### src/rtl/regfile_mp.sv
// Multi-port general-purpose register file: two read ports, write-address readback,
// optional write-to-read bypass, hardware clear sweep and per-register pending bits.
module regfile_mp #(
   parameter int DATA_W  = 16,
   parameter int ADDR_W  = 4,
   parameter int DEPTH   = 16,
   parameter bit BYPASS  = 1'b1,
   parameter bit ZERO_R0 = 1'b1
) (
   input  logic              i_clk,
   input  logic              i_rst_n,
   input  logic              i_clr,
   input  logic              i_we,
   input  logic [ADDR_W-1:0] i_wr_ad,
   input  logic [DATA_W-1:0] i_d,
   input  logic [ADDR_W-1:0] i_ra_ad,
   input  logic [ADDR_W-1:0] i_rb_ad,
   output logic [DATA_W-1:0] o_ra,
   output logic [DATA_W-1:0] o_rb,
   output logic [DATA_W-1:0] o_wr_o,
   input  logic              i_mark_we,
   input  logic [ADDR_W-1:0] i_mark_ad,
   output logic              o_pend_a,
   output logic              o_pend_b,
   output logic [DEPTH-1:0]  o_pend,
   output logic              o_ready
);

   localparam logic [0:0]        ST_CLEAR = 1'b0;
   localparam logic [0:0]        ST_READY = 1'b1;
   localparam logic [ADDR_W-1:0] LAST_AD  = ADDR_W'(DEPTH - 1);

   logic [0:0]        r_state;
   logic [ADDR_W-1:0] r_clr_cnt;
   logic [DEPTH-1:0]  r_pend;
   logic [DATA_W-1:0] r_mem [DEPTH];

   logic              w_ready;
   logic              w_wr_ok;
   logic              w_mark_ok;
   logic              w_mem_we;
   logic [ADDR_W-1:0] w_mem_ad;
   logic [DATA_W-1:0] w_mem_d;
   logic [DEPTH-1:0]  w_pend_nxt;

   function automatic logic writable(input logic [ADDR_W-1:0] ad);
      return !(ZERO_R0 && (ad == '0));
   endfunction

   assign w_ready   = (r_state == ST_READY);
   assign w_wr_ok   = w_ready && i_we && !i_clr && writable(i_wr_ad);
   assign w_mark_ok = w_ready && i_mark_we && !i_clr && writable(i_mark_ad);

   // Clear sweep walks every entry once; i_clr restarts it from entry 0.
   always_ff @(posedge i_clk or negedge i_rst_n) begin
      if (!i_rst_n) begin
         r_state   <= ST_CLEAR;
         r_clr_cnt <= '0;
      end else if (i_clr) begin
         r_state   <= ST_CLEAR;
         r_clr_cnt <= '0;
      end else if (!w_ready) begin
         if (r_clr_cnt == LAST_AD) begin
            r_state <= ST_READY;
         end
         r_clr_cnt <= r_clr_cnt + ADDR_W'(1);
      end
   end

   // Single write port shared by the clear sweep and normal writeback.
   assign w_mem_we = !w_ready || w_wr_ok;
   assign w_mem_ad = w_ready ? i_wr_ad : r_clr_cnt;
   assign w_mem_d  = w_ready ? i_d : '0;

   always_ff @(posedge i_clk) begin
      if (w_mem_we) begin
         r_mem[w_mem_ad] <= w_mem_d;
      end
   end

   always_comb begin
      w_pend_nxt = r_pend;
      if (w_wr_ok) begin
         w_pend_nxt[i_wr_ad] = 1'b0;
      end
      // Mark is applied after the write so it wins on an address collision.
      if (w_mark_ok) begin
         w_pend_nxt[i_mark_ad] = 1'b1;
      end
   end

   always_ff @(posedge i_clk or negedge i_rst_n) begin
      if (!i_rst_n) begin
         r_pend <= '0;
      end else if (i_clr) begin
         r_pend <= '0;
      end else begin
         r_pend <= w_pend_nxt;
      end
   end

   always_comb begin
      o_ra   = '0;
      o_rb   = '0;
      o_wr_o = '0;
      if (w_ready) begin
         if (writable(i_ra_ad)) begin
            o_ra = (BYPASS && i_we && (i_wr_ad == i_ra_ad)) ? i_d : r_mem[i_ra_ad];
         end
         if (writable(i_rb_ad)) begin
            o_rb = (BYPASS && i_we && (i_wr_ad == i_rb_ad)) ? i_d : r_mem[i_rb_ad];
         end
         if (writable(i_wr_ad)) begin
            o_wr_o = r_mem[i_wr_ad];
         end
      end
   end

   assign o_pend_a = w_ready && r_pend[i_ra_ad];
   assign o_pend_b = w_ready && r_pend[i_rb_ad];
   assign o_pend   = r_pend;
   assign o_ready  = w_ready;

endmodule

### config.mk
export PLATFORM = ihp-sg13g2
export DESIGN_NAME = regfile_mp
export DESIGN_NICKNAME = d
export VERILOG_FILES = /design/src/rtl/regfile_mp.sv
export SDC_FILE = /design/constraint.sdc
export NUM_CORES = 1
export LEC_CHECK = 0
export BUFFER_PORTS_ARGS = -buffer_cell sg13g2_buf_2
export CAP_MARGIN = 20
export CORE_AREA = 24 24 298 247
export DETAILED_ROUTE_END_ITERATION = 10
export DIE_AREA = 0 0 322 271
export PLACE_DENSITY = 0.76
export SYNTH_ARGS = -nofsm -noshare
export SYNTH_HDL_FRONTEND = slang
export SYNTH_SLANG_ARGS = --single-unit
### constraint.sdc
create_clock -name i_clk -period 1.6 [get_ports i_clk]
set_input_delay 0.08 -clock i_clk [delete_from_list [all_inputs] [get_ports i_clk]]
set_output_delay 0.08 -clock i_clk [all_outputs]
set_load 0.02 [all_outputs]
### ihp-sg13g2_excerpts/config.mk
# From ihp-sg13g2/config.mk (excerpt)
# A value set with ?= is a default, which the design's own settings replace.
export DONT_USE_CELLS += \
sg13g2_lgcp_1 \
sg13g2_sighold \
sg13g2_slgcp_1 \
sg13g2_dfrbp_2
export IO_PLACER_V ?= Metal2
export IO_PLACER_H ?= Metal3
export CORE_MARGIN ?= 17.5
export PLACE_DENSITY ?= 0.65
export MIN_ROUTING_LAYER    ?= Metal2
export MAX_ROUTING_LAYER    ?= Metal5
### ihp-sg13g2_excerpts/tech.lef
# From ihp-sg13g2/lef/sg13g2_tech.lef (excerpt)
LAYER Metal1
  TYPE ROUTING ;
  DIRECTION HORIZONTAL ;
  PITCH 0.42 ;
  WIDTH 0.16 ;
END Metal1
LAYER Metal2
  TYPE ROUTING ;
  DIRECTION VERTICAL ;
  PITCH 0.48 ;
  WIDTH 0.20 ;
END Metal2
LAYER Metal3
  TYPE ROUTING ;
  DIRECTION HORIZONTAL ;
  PITCH 0.42 ;
  WIDTH 0.20 ;
END Metal3
LAYER Metal4
  TYPE ROUTING ;
  DIRECTION VERTICAL ;
  PITCH 0.48 ;
  WIDTH 0.20 ;
END Metal4
LAYER Metal5
  TYPE ROUTING ;
  DIRECTION HORIZONTAL ;
  PITCH 0.42 ;
  WIDTH 0.20 ;
END Metal5
# From ihp-sg13g2/lef/sg13g2_stdcell.lef (excerpt)
SITE CoreSite
  CLASS CORE ;
  SIZE 0.48 BY 3.78 ;
END CoreSite
### ihp-sg13g2_excerpts/setRC.tcl
# From ihp-sg13g2/setRC.tcl (excerpt)
# kohm/um and pF/um, for estimates until the routed wires are extracted.
set_layer_rc -layer Metal2 -resistance 2.53519E-03 -capacitance 1.69121E-04
set_layer_rc -layer Metal3 -resistance 1.54329E-03 -capacitance 1.82832E-04
set_layer_rc -layer Metal4 -resistance 6.31424E-04 -capacitance 1.66454E-04
set_layer_rc -layer Metal5 -resistance 6.84051E-04 -capacitance 8.57431E-05
set_wire_rc -signal -resistance 2.07259E-03 -capacitance 1.73072E-04
set_wire_rc -clock -resistance 2.48603E-03 -capacitance 1.44812E-04
### ihp-sg13g2_excerpts/cells.lib
/* An excerpt, not the whole library; the values are those that the flow read. Cells: for some kinds
   of gate, the type with the most total area after synthesis of the first run. Some cells of the
   worst setup path after layout of the first run are included. Some of that path's arcs have their
   delay table, in full. Other cells, attributes and tables are omitted. */
/* ihp-sg13g2/lib/sg13g2_stdcell_typ_1p20V_25C.lib */
library (sg13g2_stdcell_typ_1p20V_25C) {
  delay_model : table_lookup;
  capacitive_load_unit (1,pf);
  leakage_power_unit : "1pW";
  time_unit : "1ns";
  voltage_unit : "1V";
  input_threshold_pct_fall : 50;
  input_threshold_pct_rise : 50;
  nom_temperature : 25;
  nom_voltage : 1.2;
  output_threshold_pct_fall : 50;
  output_threshold_pct_rise : 50;
  slew_lower_threshold_pct_fall : 20;
  slew_lower_threshold_pct_rise : 20;
  slew_upper_threshold_pct_fall : 80;
  slew_upper_threshold_pct_rise : 80;
  operating_conditions (sg13g2_stdcell_typ_1p20V_25C) {
    process : 1;
    temperature : 25;
    voltage : 1.2;
  }
  lu_table_template (TIMING_DELAY_7x7ds1) {
    variable_1 : input_net_transition;
    variable_2 : total_output_net_capacitance;
  }
  cell (sg13g2_buf_2) {
    area : 9.072;
    pin (X) {
      direction : "output";
      function : "A";
      timing () {
        related_pin : "A";
        timing_sense : positive_unate;
        timing_type : combinational;
        cell_rise (TIMING_DELAY_7x7ds1) {
          index_1 ("0.0186, 0.0966, 0.174, 0.3294, 0.6408, 1.263, 2.5074");
          index_2 ("0.001, 0.0468, 0.078, 0.1296, 0.216, 0.36, 0.6");
          values ( \
            "0.0560683, 0.126202, 0.169967, 0.241918, 0.362315, 0.562233, 0.895548", \
            "0.0935084, 0.164723, 0.20844, 0.280341, 0.400506, 0.601202, 0.934418", \
            "0.117733, 0.190429, 0.234213, 0.306203, 0.42641, 0.626761, 0.960431", \
            "0.152792, 0.229717, 0.272788, 0.344359, 0.46425, 0.664215, 0.997503", \
            "0.200937, 0.287749, 0.330368, 0.401223, 0.520785, 0.719891, 1.05289", \
            "0.26609, 0.368462, 0.411913, 0.48229, 0.601108, 0.800279, 1.13212", \
            "0.354724, 0.48041, 0.528316, 0.600564, 0.719995, 0.917843, 1.24889" \
          );
        }
      }
    }
    pin (A) {
      direction : "input";
      capacitance : 0.00261926;
      rise_capacitance : 0.002663;
      fall_capacitance : 0.00257552;
    }
  }
  cell (sg13g2_buf_8) {
    area : 23.5872;
    cell_leakage_power : 692.69;
    pin (X) {
      direction : "output";
      function : "A";
    }
    pin (A) {
      direction : "input";
      capacitance : 0.00856578;
      rise_capacitance : 0.00870885;
      fall_capacitance : 0.00842272;
    }
  }
  cell (sg13g2_dfrbpq_1) {
    area : 48.9888;
    cell_leakage_power : 510.516;
    pin (Q) {
      direction : "output";
      function : "IQ";
    }
    pin (CLK) {
      direction : "input";
      capacitance : 0.00276968;
      rise_capacitance : 0.00296935;
      fall_capacitance : 0.00253673;
    }
    pin (D) {
      direction : "input";
      capacitance : 0.00141962;
      rise_capacitance : 0.00140953;
      fall_capacitance : 0.00142972;
    }
    pin (RESET_B) {
      direction : "input";
      capacitance : 0.00508666;
      rise_capacitance : 0.00509659;
      fall_capacitance : 0.00507838;
    }
    ff (IQ,IQN) {
      clear : "RESET_B'";
      clocked_on : "CLK";
      next_state : "D";
    }
  }
  cell (sg13g2_dfrbpq_2) {
    area : 50.8032;
    pin (Q) {
      direction : "output";
      function : "IQ";
      timing () {
        related_pin : "CLK";
        timing_sense : non_unate;
        timing_type : rising_edge;
        cell_rise (TIMING_DELAY_7x7ds1) {
          index_1 ("0.0186, 0.0966, 0.174, 0.3294, 0.6408, 1.263, 2.5074");
          index_2 ("0.001, 0.0468, 0.078, 0.1296, 0.216, 0.36, 0.6");
          values ( \
            "0.167479, 0.239245, 0.282804, 0.354412, 0.474129, 0.673521, 1.006", \
            "0.205028, 0.276785, 0.320311, 0.392013, 0.511729, 0.711206, 1.04357", \
            "0.230715, 0.302456, 0.345941, 0.417511, 0.537241, 0.736556, 1.0695", \
            "0.269105, 0.340814, 0.384362, 0.455974, 0.575667, 0.774967, 1.10725", \
            "0.3243, 0.396061, 0.439583, 0.511148, 0.630938, 0.830225, 1.16242", \
            "0.400433, 0.47233, 0.515871, 0.587529, 0.707205, 0.906748, 1.23883", \
            "0.502744, 0.575123, 0.618683, 0.690349, 0.810033, 1.00941, 1.34157" \
          );
        }
      }
    }
    pin (CLK) {
      direction : "input";
      capacitance : 0.00277906;
      rise_capacitance : 0.00297907;
      fall_capacitance : 0.00254571;
    }
    pin (D) {
      direction : "input";
      capacitance : 0.00142328;
      rise_capacitance : 0.00141333;
      fall_capacitance : 0.00143324;
    }
    pin (RESET_B) {
      direction : "input";
      capacitance : 0.00513072;
      rise_capacitance : 0.00514108;
      fall_capacitance : 0.00512209;
    }
    ff (IQ,IQN) {
      clear : "RESET_B'";
      clocked_on : "CLK";
      next_state : "D";
    }
  }
  cell (sg13g2_mux4_1) {
    area : 38.1024;
    cell_leakage_power : 464.975;
    pin (X) {
      direction : "output";
      function : "(A0*(!S0*!S1))+(A1*(S0*!S1))+(A2*(!S0*S1))+(A3*(S0*S1))";
    }
    pin (A0) {
      direction : "input";
      capacitance : 0.0027824;
      rise_capacitance : 0.00282588;
      fall_capacitance : 0.00273892;
    }
    pin (A1) {
      direction : "input";
      capacitance : 0.00275974;
      rise_capacitance : 0.00280055;
      fall_capacitance : 0.00271894;
    }
    pin (A2) {
      direction : "input";
      capacitance : 0.00278105;
      rise_capacitance : 0.0028228;
      fall_capacitance : 0.0027393;
    }
    pin (A3) {
      direction : "input";
      capacitance : 0.00284281;
      rise_capacitance : 0.00288339;
      fall_capacitance : 0.00280222;
    }
    pin (S0) {
      direction : "input";
      capacitance : 0.00824878;
      rise_capacitance : 0.00983066;
      fall_capacitance : 0.0066669;
    }
    pin (S1) {
      direction : "input";
      capacitance : 0.00501805;
      rise_capacitance : 0.0050733;
      fall_capacitance : 0.0049628;
    }
  }
}
# Yosys cells after proc, flatten, opt, wreduce, memory -nomap -nowiden
# Memories as Yosys holds them, arrays and structs flattened.
# Cells that the tools add are included.
[totals] reg_bits=21 ramBits=256 inputBits=37 output_inout_bits=67 elab_cells=67 n_memories=1
[mem_list] name="r_mem" depth=16 word_bits=16 rd=3 rd_ports_with_merged_regs=0 write_ports=1 line_no="36" source="logic [DATA_W-1:0] r_mem [DEPTH];"
[op_classes] add_sub_neg=1 n_lt_le_gt_ge=6 n_eq_ne=4 muxes=28 bitwise_logic=3 n_reduce_logical=21
[op_table] operator="$mux 16" n=12
[op_table] operator="$lt 4x5->1 const B" n=4
[op_table] operator="$and 16x16->16" n=1
[op_table] operator="$logic_not 4->1" n=4
[op_table] operator="$not 16->16" n=1
[op_table] operator="$or 16x16->16" n=1
[op_table] operator="$logic_and 1x1->1" n=12
[op_table] operator="$mux 4" n=3
[op_table] operator="$mux 1" n=9
[op_table] operator="$bmux 1 s4" n=2
[op_table] operator="$demux 1 s4" n=2
[op_table] operator="$eq 4x4->1" n=2
[op_table] operator="$ge 4x1->1 const B" n=2
[op_table] operator="$add 4x1->4 const B" n=1
[op_table] operator="$eq 4x4->1 const B" n=1
[op_table] operator="$logic_not 1->1" n=4
[op_table] operator="$ne 2x2->1 const B" n=1
[op_table] operator="$logic_or 1x1->1" n=1

# Longest topological paths before layout
# Gate-level depths: netlist of the first run.
[depth] word_depth=10 depth_mapped=10 depth_no_buf=4

# Worst setup path after synthesis of the first run
# OpenSTA, ideal clock, no wires.
[synth_path] kind="register to register" start="register r_state, in the netlist o_ready" end="memory r_mem[15][10]" setup_time_ns=0.122 arrival_ns=1.243 t_required_ns=1.478 path_slack_ns=0.234 stages_incl_launch_ff=11 path_buffers=6 period_less_slack_ns=1.366 path_cell_list="dfrbpq_1 > buf_8 > nand3b_1 > buf_4 > o21ai_1 > buf_8 > buf_16 > and3_2 > buf_8 > buf_16 > mux2_1"
[synth_via] elab_chain_cells=6 word_cells_on_any_way=9 classes_between="mux: 4; reduce/logical: 5"
[synth_lines] element="start, declared" line_no="33" source="logic [0:0] r_state;"
[synth_lines] element="start signal, assigned" line_no="57" source="r_state <= ST_CLEAR;"
[synth_lines] element="start signal, assigned" line_no="60" source="r_state <= ST_CLEAR;"
[synth_lines] element="start signal, assigned" line_no="64" source="r_state <= ST_READY;"
[synth_lines] element="$logic_and 1x1->1 (3 in a row)" line_no="51" source="assign w_wr_ok = w_ready && i_we && !i_clr && writable(i_wr_ad);"
[synth_lines] element="$logic_or 1x1->1" line_no="71" source="assign w_mem_we = !w_ready || w_wr_ok;"
[synth_lines] element="$mux 1" line_no="76" source="if (w_mem_we) begin"
[synth_lines] element="$mux 1 (not written as such)" line_no="77" source="r_mem[w_mem_ad] <= w_mem_d;"
[synth_lines] element="end, declared" line_no="36"
# Parallel ways exist; a longest one is shown, timed or not.

# Worst setup path in the final report of the first run
[layout_path] start="register r_state, in the netlist o_ready" end="output port o_ra[8]"
[layout_via] elab_chain_cells=1
[layout_lines] element="$mux 16" line_no="106" source="if (w_ready) begin"
[layout_lines] element="end, declared" line_no="18" source="output logic [DATA_W-1:0] o_ra,"
# Every way passes these cells.

# Cells and area after synthesis of the first run, for the excerpt's cell types
[synth_cells_by_type] cell_type="dfrbpq_1" n=277 area_um2=13569.9
[synth_cells_by_type] cell_type="mux4_1" n=216 area_um2=8230.1
[synth_cells_by_type] cell_type="buf_8" n=30 area_um2=707.6
[synth_cells_by_type] cell_type="buf_2" n=57 area_um2=517.1
[synth_cells_by_type] cell_type="other types (35)" n=704 area_um2=9693.2
[synth_cells_by_type] cell_type="total" n=1284 area_um2=32717.9

# Slew, load and delay along the final worst setup path of the first run
# Loads are pin plus wire capacitance. Wire resistance can move a delay away from a plain table lookup.
[layout_launch] kind="register to output" launch_clk_at_ns=0.3166
[layout_path_arcs] cell_type="dfrbpq_2" pins="CLK to Q" edge_in_out="rise to rise" input_wire_delay_ns=0.0000 input_transition_ns=0.0260 output_load_pF=0.0140 cell_delay_ns=0.1913
[layout_path_arcs] cell_type="buf_8" pins="A to X" edge_in_out="rise to rise" input_wire_delay_ns=0.0001 input_transition_ns=0.0418 output_load_pF=0.0414 cell_delay_ns=0.0829
[layout_path_arcs] cell_type="buf_4" pins="A to X" edge_in_out="rise to rise" input_wire_delay_ns=0.0004 input_transition_ns=0.0336 output_load_pF=0.0330 cell_delay_ns=0.1050
[layout_path_arcs] cell_type="nand2b_1" pins="B to Y" edge_in_out="rise to fall" input_wire_delay_ns=0.0003 input_transition_ns=0.0483 output_load_pF=0.0120 cell_delay_ns=0.0956
[layout_path_arcs] cell_type="a21o_2" pins="B1 to X" edge_in_out="fall to fall" input_wire_delay_ns=0.0001 input_transition_ns=0.0824 output_load_pF=0.0734 cell_delay_ns=0.2512
[layout_path_arcs] cell_type="o21ai_1" pins="A1 to Y" edge_in_out="fall to rise" input_wire_delay_ns=0.0044 input_transition_ns=0.1318 output_load_pF=0.0188 cell_delay_ns=0.2343
[layout_path_arcs] cell_type="buf_2" pins="A to X" edge_in_out="rise to rise" input_wire_delay_ns=0.0005 input_transition_ns=0.2166 output_load_pF=0.0251 cell_delay_ns=0.1658
[layout_capture] arrival_ns=1.4490 t_required_ns=1.5200 path_slack_ns=0.0710

==> flow_summary.toml, run 1 <==
[cells_and_area]
antennaDiodeCount = 0
syn2layout_area_growth_pct = 16.02
multi_input_area_um2 = 16740
finalNonFillerCells = 1780
fin_util_pct = 63.28
num-fill-cells = 2725
stdcell_area_um2 = 37960
seqCellArea_um2 = 13570
drive_above_1_share_pct = 16.80
nets = 1813

[route]
vias = 12630
antenna_left = 0
firstDrtPassIters = 5
viasPerCell = 7.097
remaining_drc_errors = 0
wl_per_cell_um = 41.58
drt-initial-drc-count = 901
wirelength_um = 74010

[yosys]
syn_inst = 1284
synth_seq_cells = 277
ys_seq_area_share_pct = 41.48
yosys_warnings = 1
synth_ff_type = "dfrbpq_1"
yosysTopAreaCell = "dfrbpq_1"
syn_area_um2 = 32720
synth_cell_type_count = 39
synth_top_area_share_pct = 41.48
synth.area.top_cells = "dfrbpq_1 (41%), mux4_1 (25%), mux2_1 (16%)"
synth_area_per_cell_um2 = 25.48

[worst_setup_path]
cp.arrival_ns = 1.45
ff2ff_setup_slack_ns = 0.11
cp-start-kind = "flip-flop"
worstSetupPathType = "flip-flop to primary output"
cp-end-kind = "primary output"
reg2reg_from = "o_ready$_DFF_PN0_"
reg2regPathDepth = 6
worst-path-max-fanout = 8
r2r_end = "r_mem[9][11]$_DFFE_PP_"
cp_data_required_time_ns = 1.52

[floorplan]
coreArea_um2 = 59980
die_area_um2 = 87260
die_x_um = 322
ioPinCount = 104
initial_core_util_pct = 54.55
row_count = 58
tap_cells = 0
chipHeight_um = 271

[sta]
worstMarginPinSlew_ns = 0.4707
relSlewSlack_pct = 81.23
timing_hold_violations_final = 0
hold_slack_ns = 0.03590
worst_slack_ns = 0.07103
max_freq_mhz = 654.0
clock_skew_ns = 0.006579
period_minus_slack_ns = 1.529
fin_setup_tns_ns = 0
fin_crit_sh_pct = 95.56
slew_violations = 0
fanout_violations = 0
rsz0062_at_grt = "no"
finalSetupViolations = 0

[hold_path]
hp-start = "i_mark_ad[1]"
hold_path_class = "input pin to flip-flop"
hold_depth = 4
holdPathEnd = "o_pend[12]$_DFF_PN0_"

[power_and_ir_drop]
power_leakage_nw = 1667
max-vdd-ir-drop_mv = 7.684
p_total_mw = 18.83
power.density_nw_per_um2 = 496.2

[placement]
dpl.hpwl_um = 57300
place_inst = 1711
place_congestion = 0.5189
io_buffers = 103
placed_cell_area_um2 = 35540
place_ws_ns = 0.07183

[global_routing]
grt_max_degree = 9
grt_pass1_wl_um = 108700
grt_pass1_vias = 13240
overflow = 0
track_usage_pct = 10.94
antenna_found_initial = 0

[clock_network]
tritoncts = "done"
clkTransAtPathRegs_ns = 0.03
cts_max_level = 3
clkSinkCount = 277
cts_root_buf = "buf_8"
clk_latency_ns = 0.32
cts_made_buffers = 44
clk_path_buf_depth = 3

[run_status]
outcome = "finished clean"

[job]
cap_violations = 0
power by group:
| part | switching (mW) | internal [mW] |
|---|---|---|
| registers | 0.379 | 10.0 |
| logic | 0.873 | 1.35 |
| clock network | 2.14 | 4.07 |
worst max path at each step:
| stage | startpoint | to | slack (ns) | depth (start not counted) |
|---|---|---|---|---|
| finish | o_ready$_DFF_PN0_ | o_ra[8] | 0.07 | 6 |
| detailed placement | o_ready$_DFF_PN0_ | r_mem[0][1]$_DFFE_PP_ | 0.07 | 7 |
| floorplan | o_ready$_DFF_PN0_ | r_mem[15][10]$_DFFE_PP_ | 0.23 | 10 |
| global route | o_ready$_DFF_PN0_ | o_ra[5] | 0.002 | 8 |
| global placement | o_ready$_DFF_PN0_ | r_mem[0][1]$_DFFE_PP_ | 0.09 | 7 |
| CTS | o_ready$_DFF_PN0_ | o_ra[5] | 0.007 | 6 |
sequential cells by signal, summed over array words and instances (netlist names):
signal,cells
r_mem,256
o_ready,1
r_clr_cnt,4
o_pend,16
synthesized netlist by cell type, types with 4 or more instances:
master      n
and3_2      9
dfrbpq_1  277
a21oi_1    17
buf_2      57
nand4_1    16
xnor2_1     8
a22oi_1    31
buf_4      25
or2_1       4
mux2_1    291
nor2b_1    27
o21ai_1    41
buf_8      30
a21o_1     18
buf_16     10
mux4_1    216
nor2_1     22
buf_1      35
nand2b_1   11
nor2_2      6
nand3b_1    5
and3_1      7
and2_1     34
nor3_1      8
nand2_1    18
inv_1      23
nor4_1     19
worst max-delay path: stages (launching register included):
cell      delay [ns]
dfrbpq_2        0.19
buf_8           0.08
buf_4           0.10
nand2b_1        0.10
a21o_2          0.25
o21ai_1         0.23
buf_2           0.17
cells in the final DEF (no fill, tap or decap), drive strengths merged, types with 4 or more instances in the layout:
cell,instances
mux2,291
nor2b,27
a21oi,18
nor4,20
inv,25
buf,395
a22oi,31
nand2,19
nor3,10
nand3b,5
nand4,16
a21o,18
xnor2,8
and3,16
nor2,28
or2,4
and2,34
nand2b,11
dfrbpq,277
tiehi,256
o21ai,41
mux4,216
cells by family after synthesis:
kind of cell	count (synthesis)	synth area share [%]
AOI/OAI and AO/OA	110	3.468
xor gates and xnor gates	11	0.4880
buffers and inverters	182	7.453
DFF	277	41.48
muxes	507	41.29
other	1	0.02218
and+or+nand+nor	196	5.801
area by class of cell:
cell class              count  area share [%]
multi-input cells         824           44.10
tie cells                 256           4.895
repair buffers            348           9.469
clock buffers              50           5.401
flip-flops and latches    277           35.75
inverters                  25          0.3776
layer usage:
metal   routed length [um]  part of all wire [%]  track usage [%]  vias to the layer above
Metal1                   -                     -                -                     6135
Metal2               36080                    49            25.41                     6046
Metal3               34820                    47            18.64                      441
Metal4                3062                   4.1           0.3573                       10
Metal5                  54                 0.073                0                        -
repair_timing:
| item | 4_1_cts | 5_1_grt |
|---|---|---|
| gates resized for setup | 12 | 20 |
| endpoints found under the hold margin | 6 | 0 |
| setup endpoints to repair | 31 | 96 |
| setup buffers | 2 | 15 |
| hold buffers | 3 | 0 |
| pin swaps | 1 | 4 |
Power figures use the tool's default switching activity.
==> run 2: changes to the inputs <==
--- a/config.mk
+++ b/config.mk
@@ -11,6 +11,7 @@
 export DETAILED_ROUTE_END_ITERATION = 10
 export DIE_AREA = 0 0 322 271
 export PLACE_DENSITY = 0.76
+export RECOVER_POWER = 100
 export SYNTH_ARGS = -nofsm -noshare
 export SYNTH_HDL_FRONTEND = slang
 export SYNTH_SLANG_ARGS = --single-unit
==> constraint.sdc (replaced) <==
create_clock -name i_clk -period 1.45 [get_ports i_clk]
set_input_delay 0.0725 -clock i_clk [delete_from_list [all_inputs] [get_ports i_clk]]
set_output_delay 0.0725 -clock i_clk [all_outputs]
set_load 0.02 [all_outputs]
==> flow_summary.toml, run 2 (synthesis results as in run 1) <==
[placement]
place_inst = 1718
placed_cell_area_um2 = 36280
dpl.hpwl_um = 59030
io_buffers = 103
place_congestion = 0.5322

[sta]
slew_violations = 0
rsz0062_at_grt = "yes"
timing_hold_violations_final = 0
fin_crit_sh_pct = 107.2
worstMarginPinSlew_ns = 0.3281
fin_setup_tns_ns = -0.3239
worst_slack_ns = -0.1043
relSlewSlack_pct = 86.91
fanout_violations = 0
period_minus_slack_ns = 1.554
max_freq_mhz = 643.4
clock_skew_ns = 0.01233
finalSetupViolations = 7

[floorplan]
die_area_um2 = 87260
chipHeight_um = 271
die_x_um = 322
coreArea_um2 = 59980
ioPinCount = 104
row_count = 58
initial_core_util_pct = 54.55
tap_cells = 0

[power_and_ir_drop]
max-vdd-ir-drop_mv = 20.46
p_total_mw = 20.95
power_leakage_nw = 1625
power.density_nw_per_um2 = 529.5

[hold_path]
hold_path_class = "input pin to flip-flop"
hp-start = "i_mark_we"
hold_depth = 5
holdPathEnd = "o_pend[12]$_DFF_PN0_"

[worst_setup_path]
worstSetupPathType = "input pin to primary output"
ff2ff_setup_slack_ns = 0.01
worst-path-max-fanout = 8
reg2regPathDepth = 8
cp_data_required_time_ns = 1.38
reg2reg_from = "o_ready$_DFF_PN0_"
cp-end-kind = "primary output"
cp-start-kind = "input pin"
r2r_end = "r_mem[7][9]$_DFFE_PP_"
cp.arrival_ns = 1.48

[global_routing]
grt_pass1_wl_um = 111100
grt_max_degree = 9
track_usage_pct = 11.29
overflow = 0
grt_pass1_vias = 13330
antenna_found_initial = 0

[route]
remaining_drc_errors = 0
firstDrtPassIters = 4
viasPerCell = 7.097
wl_metal3_um = 36000
vias = 12830
wl_per_cell_um = 42.87
antenna_left = 0
metal4_length_um = 3258
wl_metal2_um = 38120
wirelength_um = 77470
drt-initial-drc-count = 989

[run_status]
violations = "negative setup slack"
outcome = "complete, but fails checks"

[clock_network]
clkTransAtPathRegs_ns = 0.03
clk_latency_ns = 0.32
clkSinkCount = 277
cts_max_level = 3
clk_path_buf_depth = 3
cts_root_buf = "buf_8"
tritoncts = "done"
cts_made_buffers = 44

[cells_and_area]
final_common_cell = "mux2_1"
nets = 1840
drive_above_1_share_pct = 19.87
finalNonFillerCells = 1807
final_cell_mix = "mux2_1 (291), dfrbpq_1 (275), tiehi (256)"
top_register = "r_mem"
stdcell_area_um2 = 39560
syn2layout_area_growth_pct = 20.91
largest_register_ffs = 256
antennaDiodeCount = 0

[job]
cap_violations = 0
-- run 2: cell types whose count changed in the layout (fill, tap and decap cells not counted), sizes merged --
cell         delta
dlygate4sd3     +3
buf            +24
-- run 2: timing repair --
item	CTS	global route
endpoints found under the hold margin	13	1
setup buffers	14	26
pin swaps	7	19
gates resized for setup	38	63
hold buffers	5	1
endpoints found under the setup margin	38	272
-- run 2: cell type report --
cell class,instances,area (um^2)
inverters,25,150.6
clock buffers,50,2050
multi-input cells,824,16850
repair buffers,375,5077
tie cells,256,1858
fillers,2579,20420
flip-flops and latches,277,13570
-- run 2: through the flow --
| step | hold WS (ns) | utilization [%] | worst slack, ns |
|---|---|---|---|
| floorplan | 0.1695 | - | 0.08430 |
| global placement | 0.2765 | 60.48 | 0.007302 |
| detailed placement | 0.2830 | 60.48 | -0.01302 |
| CTS | 0.001313 | 64.81 | -0.06291 |
| global route | 0.04685 | 65.95 | -0.1718 |
| finish | 0.06670 | 65.95 | -0.1043 |
-- run 2: worst max-delay path by stage --
stage | end | cells after the start | startpoint
2_1_floorplan | r_mem[15][5]$_DFFE_PP_ | 10 | o_ready$_DFF_PN0_
3_3_place_gp | o_ra[5] | 7 | i_ra_ad[1]
3_5_place_dp | o_ra[5] | 7 | i_ra_ad[1]
4_1_cts | o_ra[5] | 7 | o_ready$_DFF_PN0_
5_1_grt | o_ra[8] | 8 | o_ready$_DFF_PN0_
6_report | o_ra[5] | 7 | i_ra_ad[1]
-- run 2: critical path: stages --
cell,delay [ns]
buf_2,0.13
xor2_1,0.12
nor3_1,0.27
buf_1,0.23
nand4_1,0.28
o21ai_1,0.20
buf_2,0.17
-- run 2: power by group --
| part | switching (mW) | total [mW] | internal [mW] |
|---|---|---|---|
| Sequential | 0.427 | 11.5 | 11.1 |
| Clock | 2.38 | 6.88 | 4.50 |
| Combinational | 1.00 | 2.58 | 1.58 |
-- run 2: layer usage --
metal   track usage, %  vias to the layer above  share of wire, %
Metal1               -                     6201                 -
Metal2           26.35                     6179                49
Metal3           19.04                      437                46
Metal4          0.4796                        8               4.2
Metal5         0.01968                        -              0.12
==> run 3: changes to the inputs <==
--- a/config.mk
+++ b/config.mk
@@ -12,6 +12,7 @@
 export DIE_AREA = 0 0 322 271
 export PLACE_DENSITY = 0.76
 export RECOVER_POWER = 100
+export SKIP_LAST_GASP = 1
 export SYNTH_ARGS = -nofsm -noshare
 export SYNTH_HDL_FRONTEND = slang
 export SYNTH_SLANG_ARGS = --single-unit
==> flow_summary.toml, run 3 (synthesis results as in run 1) <==
[cells_and_area]
num-fill-cells = 2543
final_common_cell = "mux2_1"
syn2layout_area_growth_pct = 21.69
nets = 1843
antennaDiodeCount = 0
stdcell_area_um2 = 39820
finalNonFillerCells = 1810
multi_input_area_um2 = 16850
drive_above_1_share_pct = 19.94
final_cell_mix = "mux2_1 (291), dfrbpq_1 (275), tiehi (256)"
seqCellArea_um2 = 13570
largest_register_ffs = 256
top_register = "r_mem"

[worst_setup_path]
slowest_stage = "nand4_1"
cp-start-kind = "flip-flop"
cp_data_required_time_ns = 1.38
reg2regPathDepth = 10
reg2reg_from = "o_ready$_DFF_PN0_"
cp.arrival_ns = 1.47
crit_top_cell = "buf_8"
critPathMaxStageDelay_ns = 0.26
worst-path-max-fanout = 4
setup.worst_path.start = "o_ready$_DFF_PN0_"
cp-end-kind = "primary output"
path_cells = "buf_8, inv_8, buf_8, nor2_2, nand4_1, o21ai_1, buf_2"
worstSetupPathType = "flip-flop to primary output"

[placement]
place_congestion = 0.5322
dpl.hpwl_um = 59030
place_ws_ns = -0.01302
io_buffers = 103
placed_cell_area_um2 = 36280
place_inst = 1718

[global_routing]
overflow = 0
grt_pass1_wl_um = 111100
grt_pass1_vias = 13330
antenna_found_initial = 0
track_usage_pct = 11.29
grt_max_degree = 9

[route]
antenna_left = 0
vias = 12910
drt-initial-drc-count = 895
remaining_drc_errors = 0
viasPerCell = 7.133
wl_per_cell_um = 42.94
wirelength_um = 77720
firstDrtPassIters = 5

[floorplan]
die_x_um = 322
ioPinCount = 104
chipHeight_um = 271
initial_core_util_pct = 54.55
coreArea_um2 = 59980
tap_cells = 0
row_count = 58
die_area_um2 = 87260

[hold_path]
hp-start = "i_mark_we"
hold_path_class = "input pin to flip-flop"
hold_depth = 5

[sta]
slew_violations = 0
relSlewSlack_pct = 85.13
clock_skew_ns = 0.01196
worst_slack_ns = -0.09646
max_freq_mhz = 646.6
timing_hold_violations_final = 0
period_minus_slack_ns = 1.546
fanout_violations = 0
worstMarginPinSlew_ns = 0.3728
hold_slack_ns = 0.06638
fin_crit_sh_pct = 106.7
rsz0062_at_grt = "yes"
finalSetupViolations = 28

[run_status]
violations = "negative setup slack"
outcome = "complete, but fails checks"

[power_and_ir_drop]
power_leakage_nw = 1619
power.density_nw_per_um2 = 526.9
max-vdd-ir-drop_mv = 20.06
p_total_mw = 20.98

[clock_network]
clk_latency_ns = 0.32
clk_path_buf_depth = 3
clkTransAtPathRegs_ns = 0.03
cts_made_buffers = 44
tritoncts = "done"
cts_root_buf = "buf_8"
clkSinkCount = 277
cts_max_level = 3

[job]
cap_violations = 0
[run 3: cell types whose count changed in the layout (fill, tap and decap cells not counted), sizes merged]
cell,delta
buf,+3
[run 3: worst max-delay path, delay by kind of cell, from the launching register on]
family	cells	cell delay, ns
compound gates	1	0.21
simple gates	2	0.39
flops	1	0.19
buf+inv	4	0.35
[run 3: layout make-up]
type | count | area share (%)
Multi-Input combinational cell | 824 | 42.33
Timing Repair Buffer | 378 | 13.39
Clock buffer | 50 | 5.149
Tie cell | 256 | 4.666
Sequential cell | 277 | 34.09
Inverter | 25 | 0.3782
[run 3: path summary, 6_finish.rpt]
path	slack (ns)	end
worst min register to register	0.30	r_mem[0][1]$_DFFE_PP_
worst max-delay path	-0.1	o_ra[5]
min in group asynchronous	0.44	o_ready$_DFF_PN0_
worst min-delay path	0.07	o_pend[12]$_DFF_PN0_
worst max register to register	-0.04	r_mem[8][6]$_DFFE_PP_
max in group asynchronous	0.71	o_pend[15]$_DFF_PN0_
[run 3: per-layer routing]
metal	vias up	routed length (um)	GRT usage (%)
Metal5	-	117	0.01968
Metal1	6210	-	-
Metal3	445	35950	19.04
Metal4	15	3108	0.4796
Metal2	6240	38540	26.34
[run 3: power breakdown]
part / switching, mW / total (mW) / internal (mW)
Sequential: 0.428 / 11.5 / 11.1
Clock: 2.39 / 6.89 / 4.50
Combinational: 1.01 / 2.61 / 1.60
Total: 3.83 / 21.0 / 17.2
[run 3: what timing repair did]
action / 4_1_cts / 5_1_grt
setup endpoints to repair: 38 / 272
pin swaps: 7 / 14
hold endpoints to repair: 13 / 1
hold buffers: 5 / 1
gates resized for setup: 36 / 84
setup buffers: 14 / 28
[run 3: metrics by stage]
stage,TNS [ns],utilization (%)
6_report,-0.6048,66.38
5_1_grt,-15.56,66.38
4_1_cts,-0.5718,64.77
3_5_place_dp,-0.01381,60.48
3_3_place_gp,0,60.48
2_1_floorplan,0,-
